**src/rtl/uart_rx_frame_ctrl.sv**
```systemverilog
// UART receive framer: hunts for SYNC, collects ADDR/LEN/payload/CHK under an
// inter-byte timeout, and holds each validated frame for a valid/ack consumer.
module uart_rx_frame_ctrl #(
    parameter logic [7:0] SYNC_BYTE    = 8'hA5,
    parameter int         MAX_LEN      = 16,
    parameter int         TIMEOUT_CLKS = 43400,
    localparam int        IDX_W        = $clog2(MAX_LEN)
) (
    input  logic             i_clk,
    input  logic             i_rst,
    input  logic             i_data_ready,
    input  logic [7:0]       i_data_byte,
    output logic             o_frame_valid,
    input  logic             i_frame_ack,
    output logic [7:0]       o_frame_addr,
    output logic [7:0]       o_frame_len,
    input  logic [IDX_W-1:0] i_rd_idx,
    output logic [7:0]       o_rd_data,
    output logic             o_err_chk,
    output logic             o_err_len,
    output logic             o_err_timeout,
    output logic             o_overrun
);

    typedef enum logic [2:0] {
        S_HUNT    = 3'd0,
        S_ADDR    = 3'd1,
        S_LEN     = 3'd2,
        S_PAYLOAD = 3'd3,
        S_CHK     = 3'd4,
        S_HOLD    = 3'd5
    } state_t;

    localparam int             TMO_W     = $clog2(TIMEOUT_CLKS);
    localparam logic [TMO_W-1:0] TMO_LAST = TMO_W'(TIMEOUT_CLKS - 1);
    localparam logic [7:0]     MAX_LEN_B = 8'(MAX_LEN);
    localparam int             DEPTH     = 1 << IDX_W;

    state_t             state_q, state_d;
    logic [7:0]         addr_q, addr_d;
    logic [7:0]         len_q, len_d;
    logic [IDX_W-1:0]   cnt_q, cnt_d;
    logic [7:0]         chk_q, chk_d;
    logic [TMO_W-1:0]   tmo_q, tmo_d;
    logic               valid_q, valid_d;
    logic               err_chk_q, err_chk_d;
    logic               err_len_q, err_len_d;
    logic               err_tmo_q, err_tmo_d;
    logic               ovr_q, ovr_d;
    logic               mem_we_s;
    logic [7:0]         mem_q [DEPTH];

    logic timed_s, expire_s, len_bad_s, last_s, chk_ok_s;

    // The timeout only runs while a frame is being collected; a byte in the expiry cycle wins.
    assign timed_s   = (state_q == S_ADDR) || (state_q == S_LEN) ||
                       (state_q == S_PAYLOAD) || (state_q == S_CHK);
    assign expire_s  = timed_s && !i_data_ready && (tmo_q == TMO_LAST);
    assign len_bad_s = (i_data_byte == 8'd0) || (i_data_byte > MAX_LEN_B);
    assign last_s    = (8'(cnt_q) == (len_q - 8'd1));
    assign chk_ok_s  = (i_data_byte == chk_q);

    // State register.
    always_ff @(posedge i_clk) begin
        if (i_rst) begin
            state_q <= S_HUNT;
        end else begin
            state_q <= state_d;
        end
    end

    // Next-state logic.
    always_comb begin
        state_d = state_q;
        case (state_q)
            S_HUNT: begin
                if (i_data_ready && (i_data_byte == SYNC_BYTE)) state_d = S_ADDR;
                else                                            state_d = S_HUNT;
            end
            S_ADDR: begin
                if (i_data_ready)  state_d = S_LEN;
                else if (expire_s) state_d = S_HUNT;
                else               state_d = S_ADDR;
            end
            S_LEN: begin
                if (i_data_ready)  state_d = len_bad_s ? S_HUNT : S_PAYLOAD;
                else if (expire_s) state_d = S_HUNT;
                else               state_d = S_LEN;
            end
            S_PAYLOAD: begin
                if (i_data_ready)  state_d = last_s ? S_CHK : S_PAYLOAD;
                else if (expire_s) state_d = S_HUNT;
                else               state_d = S_PAYLOAD;
            end
            S_CHK: begin
                if (i_data_ready)  state_d = chk_ok_s ? S_HOLD : S_HUNT;
                else if (expire_s) state_d = S_HUNT;
                else               state_d = S_CHK;
            end
            S_HOLD: begin
                if (i_frame_ack) state_d = S_HUNT;
                else             state_d = S_HOLD;
            end
            default: state_d = S_HUNT;
        endcase
    end

    // Output and datapath next-state logic.
    always_comb begin
        addr_d    = addr_q;
        len_d     = len_q;
        cnt_d     = cnt_q;
        chk_d     = chk_q;
        mem_we_s  = 1'b0;
        err_chk_d = 1'b0;
        err_len_d = 1'b0;
        ovr_d     = 1'b0;
        err_tmo_d = expire_s;
        valid_d   = (state_d == S_HOLD);
        if (timed_s && !i_data_ready && (tmo_q != TMO_LAST)) tmo_d = tmo_q + TMO_W'(1);
        else                                                  tmo_d = {TMO_W{1'b0}};
        case (state_q)
            S_ADDR: begin
                if (i_data_ready) begin
                    addr_d = i_data_byte;
                    chk_d  = i_data_byte;
                end else begin
                    addr_d = addr_q;
                end
            end
            S_LEN: begin
                if (i_data_ready && len_bad_s) begin
                    err_len_d = 1'b1;
                end else if (i_data_ready) begin
                    len_d = i_data_byte;
                    chk_d = chk_q ^ i_data_byte;
                    cnt_d = {IDX_W{1'b0}};
                end else begin
                    len_d = len_q;
                end
            end
            S_PAYLOAD: begin
                if (i_data_ready) begin
                    mem_we_s = 1'b1;
                    chk_d    = chk_q ^ i_data_byte;
                    cnt_d    = cnt_q + IDX_W'(1);
                end else begin
                    mem_we_s = 1'b0;
                end
            end
            S_CHK: begin
                if (i_data_ready && !chk_ok_s) err_chk_d = 1'b1;
                else                           err_chk_d = 1'b0;
            end
            S_HOLD: begin
                if (i_data_ready) ovr_d = 1'b1;
                else              ovr_d = 1'b0;
            end
            default: begin
                mem_we_s = 1'b0;
            end
        endcase
    end

    // Datapath and output registers.
    always_ff @(posedge i_clk) begin
        if (i_rst) begin
            addr_q    <= 8'd0;
            len_q     <= 8'd0;
            cnt_q     <= {IDX_W{1'b0}};
            chk_q     <= 8'd0;
            tmo_q     <= {TMO_W{1'b0}};
            valid_q   <= 1'b0;
            err_chk_q <= 1'b0;
            err_len_q <= 1'b0;
            err_tmo_q <= 1'b0;
            ovr_q     <= 1'b0;
        end else begin
            addr_q    <= addr_d;
            len_q     <= len_d;
            cnt_q     <= cnt_d;
            chk_q     <= chk_d;
            tmo_q     <= tmo_d;
            valid_q   <= valid_d;
            err_chk_q <= err_chk_d;
            err_len_q <= err_len_d;
            err_tmo_q <= err_tmo_d;
            ovr_q     <= ovr_d;
        end
    end

    // Payload buffer; contents deliberately survive reset.
    always_ff @(posedge i_clk) begin
        if (mem_we_s) begin
            mem_q[cnt_q] <= i_data_byte;
        end
    end

    assign o_frame_valid = valid_q;
    assign o_frame_addr  = addr_q;
    assign o_frame_len   = len_q;
    assign o_rd_data     = mem_q[i_rd_idx];
    assign o_err_chk     = err_chk_q;
    assign o_err_len     = err_len_q;
    assign o_err_timeout = err_tmo_q;
    assign o_overrun     = ovr_q;

endmodule

```
**config.mk**
```make
export PLATFORM = ihp-sg13g2
export DESIGN_NAME = uart_rx_frame_ctrl
export DESIGN_NICKNAME = d
export VERILOG_FILES = /design/src/rtl/uart_rx_frame_ctrl.sv
export SDC_FILE = /design/constraint.sdc
export NUM_CORES = 1
export LEC_CHECK = 0
export BUFFER_PORTS_ARGS = -buffer_cell sg13g2_buf_2
export CAP_MARGIN = 20
export CORE_MARGIN = 22
export CORE_UTILIZATION = 50
export CTS_BUF_LIST = sg13g2_buf_4
export CTS_CLUSTER_DIAMETER = 40
export DETAILED_ROUTE_END_ITERATION = 10
export PLACE_DENSITY = 0.7
export SYNTH_ARGS = -nofsm -noshare
export SYNTH_HDL_FRONTEND = slang
export SYNTH_SLANG_ARGS = --single-unit
```
**constraint.sdc**
```tcl
create_clock -name i_clk -period 1.7 [get_ports i_clk]
set_clock_uncertainty 0.15 [all_clocks]
set_input_delay 0.17 -clock i_clk [delete_from_list [all_inputs] [get_ports i_clk]]
set_output_delay 0.17 -clock i_clk [all_outputs]
set_load 0.005 [all_outputs]
```
[After elaboration in Yosys (flattened, before gate mapping)]
Memory sizes are Yosys's and may differ from the RTL's.
Index checks and enable logic that the tools add are counted.
Word-level totals
  bits in registers: 52
  memory bits (writable): 128
  bits of input ports: 16
  output and inout port bits: 29
  logic and storage cells: 89
  memories kept: 1
Memory list
  mem_q: words 16, bits a word 8, read ports 1, clocked after memory_dff 0, wr ports 1, RTL line 51  | logic [7:0] mem_q [DEPTH];
Operators by class
  add/sub/neg operators: 3
  magnitude comparators: 1
  eq/ne operators: 15
  multiplexer cells: 28
  bitwise gates (word level): 6
  reductions and logical operators: 24
Operators by type and width (count)
  two-way mux 8 bit: 3
  one-hot mux 8 bit (3 select lines): 1
  two-way mux 3 bit: 6
  one-hot mux 3 bit (6 select lines): 1
  adder 16 x 1 -> 16 bit (second input constant): 1
  == test 16 bit (second input constant): 1
  != test 16 bit (second input constant): 1
  two-way mux 4 bit: 3
  two-way mux 2 bit: 5
  == test 3 bit (second input constant): 3
  == test 4 x 8 -> 1 bit: 1
  == test 8 bit: 1
  == test 8 bit (second input constant): 1
  > comparator 8 x 5 -> 1 bit (second input constant): 1
  zero test 8 bit: 1
  two-way mux 1 bit: 8
  != test 2 bit (second input constant): 4
  one-hot mux 4 bit (2 select lines): 1
  OR reduction 2 bit: 4
  subtractor 8 x 1 -> 8 bit (second input constant): 1
  XOR 8 bit: 1
  == test 3 x 2 -> 1 bit (second input constant): 2
  logical AND 1 bit: 6
  AND reduction 3 bit: 2
  other kinds (10): 18

[Logic depth before layout (Yosys ltp)]
Gate-level depths: netlist (run 1).
  depth after elaboration: 10
  mapped depth: 10

[Least setup slack after synthesis (run 1)]
Ideal clock, no wire load.
  kind: register to register
  start: register state_q[1]
  end: memory mem_q[9][0]
  data arrival time: 1121 ps
  data required time: 1428 ps
  slack: 307 ps
  cell stages (with the launch flop): 11
  clock period less this slack: 1393 ps
  cell sequence: dfrbpq_1 > buf_8 > nor2b_2 > buf_8 > nand3_1 > buf_4 > or2_1 > buf_2 > nor2_1 > buf_4 > mux2_1
Between the ends
  cells in the longest elaborated chain, start to end: 4
RTL lines
  from (decl): RTL line 39  | state_t state_q, state_d;
  from (signal assigned): RTL line 68  | state_q <= state_d;
  == test 3 x 2 -> 1 bit: RTL line 122  | case (state_q)
  two-way mux 1 bit: RTL line 122
  two-way mux 1 bit: RTL line 194  | if (mem_we_s) begin
  two-way mux 1 bit (implied by the code): RTL line 195  | mem_q[cnt_q] <= i_data_byte;
  to (decl): RTL line 51
No other way between the ends.

[Worst setup path after layout (run 1)]
  start: register state_q[1]
  end: memory mem_q[14][4]
Same word-level chain as after synthesis.

==> results.md, run 1 <==
- Drt pass-1 iters: 4
- Clock sink count: 180
- Largest net degree at the start of global routing: 17
- CP bufs+invs: 1
- Worst Path Arrival: 1.71 ns
- Layout Nets: 974
- Initial Util: 50.4%
- Placed Area: 17,500 um^2
- GRT Metal2 Usage: 18.5%
- DR vias/cell: 5.75
- F_max: 0.632 GHz
- Area growth syn-to-layout: 15.0%
- First-pass GRT wire length: 41,400 um
- Critical Path Slowest Stage Cell: dfrbpq_1
- Antenna violations before repair: 0
- Simple-Gate Fraction of Synth Area: 9.44%
- Fillers: 1,612
- Fin cells: 968
- Synth Warn #: 1
- Worst setup SP type: flip-flop
- CP Data Required Time: 1.83 ns
- Synthesized area per cell: 23.2 um^2
- Most frequent cells in the layout: dfrbpq_1 (180), tiehi (180), mux2_1 (135), buf_2 (58), buf_4 (50)
- Rows: 47
- Root buf cell: buf_4
- Overall power: 8.10 mW
- Design area: 18,400 um^2
- Slew HR: 88.9%
- Largest family of logic cells by synthesized area: multiplexers
- Worst slew pin tran: 0.279 ns
- Placed Cells incl. Taps: 898
- Clock transition at path regs: 0.04 ns
- Core area: 31,700 um^2
- Status: finished, violations left
- Final period utilization: 93.1%
- Overall Global Routing Usage: 7.29%
- Final Slew Violations: 0
- Reg2Reg Setup Slack: 0.12 ns
- Compound-Gate Fraction of Synth Area: 2.81%
- Setup Buffers After CTS: 0
- Register bit total from synthesis: 180
- Multi-input gate area: 6350 um^2
- Mapped cell area: 16,000 um^2
- Worst-path fanout max: 8
- Worst hold slack: 0.0157 ns
- CTS tree: built
- CP Capture Type: flip-flop
- Residual DRC: 0
- Final setup margin: 0.118 ns
- Total Die Area: 49,600 um^2
- Metal4 Use GR: 0.0181%
- Top Usage Layer GRT: Metal2
- XOR/XNOR Fraction of Synth Area: 2.63%
- Worst r2r path cells: 6
- RSZ-0062 raised after global routing: no
- Setup TNS Final: 0 ns
- Antenna diodes: 0
- I/O pin total: 45
- Iter 0 DRT Violations: 222
- CTS Buffer Depth: 3
- Crit-path max cell delay: 0.24 ns
- Hold Crit Start: i_data_byte[3]
- P_leak: 930 nW
- Reg-to-reg startpoint: state_q[1]
- Fraction of layout cells with a size suffix above 1: 12.0%
- Pre-CTS setup slack: 0.144 ns
- Final Util: 58.0%
- Routed via count: 5,570
- Failing checks: max-fanout violations
- Hold Crit Class: in2reg
- Clock Latency Late Sink: 0.40 ns
- Metal3 Resource Use GR: 11.5%
- Hold Vio Cnt, Final: 0
- Mux cell area share after synthesis: 24.9%
- Sequential share of the synthesized area: 55.2%
- Reg-to-reg endpoint: mem_q[14][4]
- Cell area power density: 440 nW/um^2
- Max-fanout violation count: 1
- Die X: 223 um
- Ys flop type: dfrbpq_1
- Unique masters post-synth: 32
- Tap cells: 0
- Total Routed Length: 26,400 um
- Number of buffers created by CTS: 49
- Worst setup startpoint: state_q[1]
- Critical path class: reg2reg
- Htree depth: 5
- Drt wl/cell: 27.2 um
- Reg area: 8820 um^2
- Placer Congestion: 0.520
- Hold depth: 4
- Vias in the first global route: 5,986
- I/O Buffers: 44
- Routed Antenna Nets: 0
- Setup violators final: 0
- Dpl hpwl: 20,200 um
- Minimum clock period: 1.58 ns
- GRT overflow: 0
- CP top delay family: simple AND/OR/NAND/NOR gates
- Die height: 223 um
- Max IR drop VDD: 4600 uV
- Crit-path cells: nor2b_2, nand3_1, or2_1, nor2_1, buf_2, mux2_1
- Cells after Synth: 688
- Number of max-cap violations: 0
- Hold EP: o_frame_addr[3]
## layout make-up
| type | count | area share (%) |
|---|---|---|
| Inverter | 8 | 0.237 |
| Multi-Input combinational cell | 423 | 34.6 |
| Clock buffer | 49 | 3.87 |
| Sequential cell | 180 | 48.0 |
| Timing Repair Buffer | 116 | 5.90 |
| Clock inverter | 12 | 0.355 |
| Tie cell | 180 | 7.11 |
## worst max path at each step
stage | to | slack, ns | depth (start not counted)
floorplan | mem_q[9][0] | 0.31 | 10
global placement | o_frame_len[1] | 0.20 | 8
detailed placement | mem_q[14][4] | 0.14 | 6
CTS | mem_q[14][4] | 0.13 | 6
global route | mem_q[15][6] | 0.01 | 7
finish | mem_q[14][4] | 0.12 | 6
## where the power goes
group,internal [mW],total [mW],switching [mW]
registers,5.71,5.71,0.000173
clock network,1.08,2.10,1.02
logic,0.139,0.290,0.151
total,6.93,8.10,1.17
## cell families after synthesis
group | after synthesis
muxes | 175
xor gates and xnor gates | 29
DFF | 180
and+or+nand+nor | 172
buffers and inverters | 84
other | 1
AOI/OAI and AO/OA | 47
## state kept, by name, indices dropped and copies added, names as in the netlist
signal	cells
o_err_chk	1
o_err_len	1
mem_q	128
tmo_q	16
chk_q	8
cnt_q	4
o_frame_len	8
o_frame_valid	1
o_frame_addr	8
state_q	3
o_err_timeout	1
o_overrun	1
## routing by layer
metal	vias to the layer above	routed length, um
Metal3	90	11500
Metal4	0	759
Metal2	2517	14100
Metal1	2963	-
Metal5	-	0
## worst register-to-register path, delay by kind of cell, from the launching register on
family | cells | stage delay (ns)
multiplexers | 1 | 0.20
buffers and inverters | 1 | 0.21
flip-flops | 1 | 0.24
AND/OR/NAND/NOR | 4 | 0.67
## Yosys cell counts (2+ instances only)
master / n / share of area (%)
dfrbpq_1: 180 / 55
mux2_1: 135 / 15
nor2_1: 47 / 2.1
mux4_1: 40 / 9.5
buf_1: 39 / 1.8
nand2_1: 39 / 1.8
a21oi_1: 23 / 1.3
buf_4: 21 / 1.9
o21ai_1: 16 / 0.91
xnor2_1: 16 / 1.5
buf_2: 14 / 0.79
nand3_1: 14 / 0.79
xor2_1: 13 / 1.2
nor2b_1: 12 / 0.68
nand4_1: 10 / 0.68
nand2b_1: 9 / 0.51
inv_1: 8 / 0.27
nor3_1: 8 / 0.45
and2_1: 7 / 0.40
nand3b_1: 7 / 0.56
and4_1: 6 / 0.54
a22oi_1: 4 / 0.27
nor4_1: 4 / 0.27
or2_1: 4 / 0.23
a21o_1: 3 / 0.24
buf_8: 2 / 0.30
nor2b_2: 2 / 0.16
## timing repair
action,CTS,global route
resized for setup,0,0
hold buffers,8,1
endpoints found under the hold margin,20,1
Power figures use the tool's default switching activity.
==> run 2, diff against run 1 <==
- MAX_ROUTING_LAYER: unset -> Metal4
==> run 2 against run 1 <==
  * Clock power about the same
  * Total power about the same
  * Via count down 0.36%
  * Clock-buffer cell count unchanged
  * Core utilization unchanged
  * Non-clock buffer count unchanged
  * The flow still finishes with violations (max-fanout violations)
  * Worst setup slack better by 0.015 ns
==> results.md, run 2 (synthesis gave the netlist of run 1 again) <==
- Status: finished, violations left (unchanged)
- Failing checks: max-fanout violations (unchanged)
- Largest net degree at the start of global routing: 17 (unchanged)
- Reg-to-reg endpoint: mem_q[15][3] (was mem_q[14][4])
- Die height: 223 um (unchanged)
- Vias in the first global route: 6,015 (was 5,986)
- Hold Crit Class: in2reg (unchanged)
- Worst slew pin tran: 0.297 ns (was 0.279 ns)
- Final Util: 58.0% (unchanged)
- Reg with most FFs: mem_q (unchanged)
- Area growth syn-to-layout: 15.0% (unchanged)
- Routed Metal4 length: 377 um (was 759 um)
- RSZ-0062 raised after global routing: no (unchanged)
- Worst Path Arrival: 1.69 ns (was 1.71 ns)
- Die X: 223 um (unchanged)
- First-pass GRT wire length: 41,600 um (was 41,400 um)
- Htree depth: 5 (unchanged)
- Max-fanout violation count: 1 (unchanged)
- Number of flip-flops in the largest register: 128 (unchanged)
- Clock transition at path regs: 0.05 ns (was 0.04 ns)
- Rows: 47 (unchanged)
- GRT overflow: 0 (unchanged)
- Core area: 31,700 um^2 (unchanged)
- Setup violators final: 0 (unchanged)
- Final Slew Violations: 0 (unchanged)
- Routed via count: 5,550 (was 5,570)
- Hold EP: o_frame_addr[3] (unchanged)
- Final period utilization: 92.2% (was 93.1%)
- Pre-CTS setup slack: 0.144 ns (unchanged)
- Reg2Reg Setup Slack: 0.13 ns (was 0.12 ns)
- Slew HR: 88.2% (was 88.9%)
- Placed Area: 17,500 um^2 (unchanged)
- Overall Global Routing Usage: 10.1% (was 7.29%)
- Residual DRC: 0 (unchanged)
- Placer Congestion: 0.645 (was 0.520)
- Worst-path fanout max: 8 (unchanged)
- Tap cells: 0 (unchanged)
- Cell area power density: 440 nW/um^2 (about the same)
- Root buf cell: buf_4 (unchanged)
- Antenna diodes: 0 (unchanged)
- Drt pass-1 iters: 4 (unchanged)
- Worst setup SP type: flip-flop (unchanged)
- Hold Crit Start: i_data_byte[3] (unchanged)
- Number of buffers created by CTS: 49 (unchanged)
- I/O Buffers: 44 (unchanged)
- Dpl hpwl: 20,200 um (unchanged)
- Reg-to-reg startpoint: state_q[1] (unchanged)
- Routed Antenna Nets: 0 (unchanged)
- Worst hold slack: 0.0332 ns (was 0.0157 ns)
- Design area: 18,400 um^2 (unchanged)
- Iter 0 DRT Violations: 209 (was 222)
- Drt wl/cell: 27.2 um (about the same)
- Final setup margin: 0.132 ns (was 0.118 ns)
- Fraction of layout cells with a size suffix above 1: 12.0% (unchanged)
- CP Data Required Time: 1.83 ns (about the same)
- Layout Nets: 974 (unchanged)
- Placed Cells incl. Taps: 898 (unchanged)
- Max IR drop VDD: 4570 uV (was 4600 uV)
- DR vias/cell: 5.73 (was 5.75)
- Worst r2r path cells: 7 (was 6)
- Critical Path Slowest Stage Cell: dfrbpq_1 (unchanged)
- Crit-path cells: nor2b_2, nand3_1, inv_1, nand2_2, nor2_1, buf_2, mux2_1 (was nor2b_2, nand3_1, or2_1, nor2_1, buf_2, mux2_1)
- Hold depth: 4 (unchanged)
- Clock sink count: 180 (unchanged)
- Clock Latency Late Sink: 0.40 ns (about the same)
- CTS Buffer Depth: 3 (unchanged)
- Metal3 wire length: 11,500 um (about the same)
- WL Metal2: 14,500 um (was 14,100 um)
- Minimum clock period: 1.57 ns (was 1.58 ns)
- Total Routed Length: 26,400 um (about the same)
- Number of max-cap violations: 0 (unchanged)
- Crit-path max cell delay: 0.24 ns (about the same)
- Setup TNS Final: 0 ns (unchanged)
- Initial Util: 50.4% (unchanged)
- CTS tree: built (unchanged)
- CP Capture Type: flip-flop (unchanged)
- P_leak: 930 nW (unchanged)
- Overall power: 8.10 mW (about the same)
- Total Die Area: 49,600 um^2 (unchanged)
- Fin cells: 968 (unchanged)
- I/O pin total: 45 (unchanged)
- Top Registers: mem_q (128), tmo_q (16) (unchanged)
- Hold Vio Cnt, Final: 0 (unchanged)
- Antenna violations before repair: 0 (unchanged)
- F_max: 0.638 GHz (was 0.632 GHz)
- Most frequent cells in the layout: dfrbpq_1 (180), tiehi (180), mux2_1 (135), buf_2 (58), buf_4 (50) (unchanged)
- Critical path class: reg2reg (unchanged)
## run 2: layout make-up
class	instances	area, um^2
fillers	1612	13300
flip-flops and latches	180	8820
multi-input cells	423	6350
tie cells	180	1310
repair buffers	116	1090
clock buffers	49	711
clock inverters	12	65.3
inverters	8	43.5
## run 2: routing by layer
| layer | vias to the layer above | track usage, % | part of all wire [%] |
|---|---|---|---|
| Metal1 | 2964 | - | - |
| Metal2 | 2521 | 18.5 | 55 |
| Metal3 | 65 | 11.5 | 43 |
| Metal4 | 0 | 0.0181 | 1.4 |
| Metal5 | - | - | 0 |
## run 2: worst max-delay path by stage
stage | start | slack (ns) | cells after the start | to
after global placement | i_data_byte[0] | 0.20 | 8 | o_frame_len[1]
after CTS | state_q[1] | 0.13 | 6 | mem_q[14][4]
after global routing | state_q[1] | 0.01 | 7 | mem_q[15][6]
after floorplan | state_q[1] | 0.31 | 10 | mem_q[9][0]
final | state_q[1] | 0.13 | 7 | mem_q[15][3]
after detailed placement | state_q[1] | 0.14 | 6 | mem_q[14][4]
## run 2: worst max-delay path, delay by kind of cell, from the launching register on
kind                   cells  cell delay, ns
and+or+nand+nor            4            0.55
buffers and inverters      2            0.31
DFF                        1            0.24
muxes                      1            0.20
## run 2: where the power goes
part	total (mW)	internal, mW	switching, mW
logic	0.291	0.139	0.152
clock network	2.10	1.08	1.02
registers	5.71	5.71	0.000171
total	8.10	6.93	1.17
## run 2: what timing repair did
action / 4_1_cts / 5_1_grt
endpoints found under the setup margin: 0 / 0
endpoints found under the hold margin: 20 / 2
setup buffers: 0 / 0
hold buffers: 8 / 1
gates resized for setup: 0 / 0
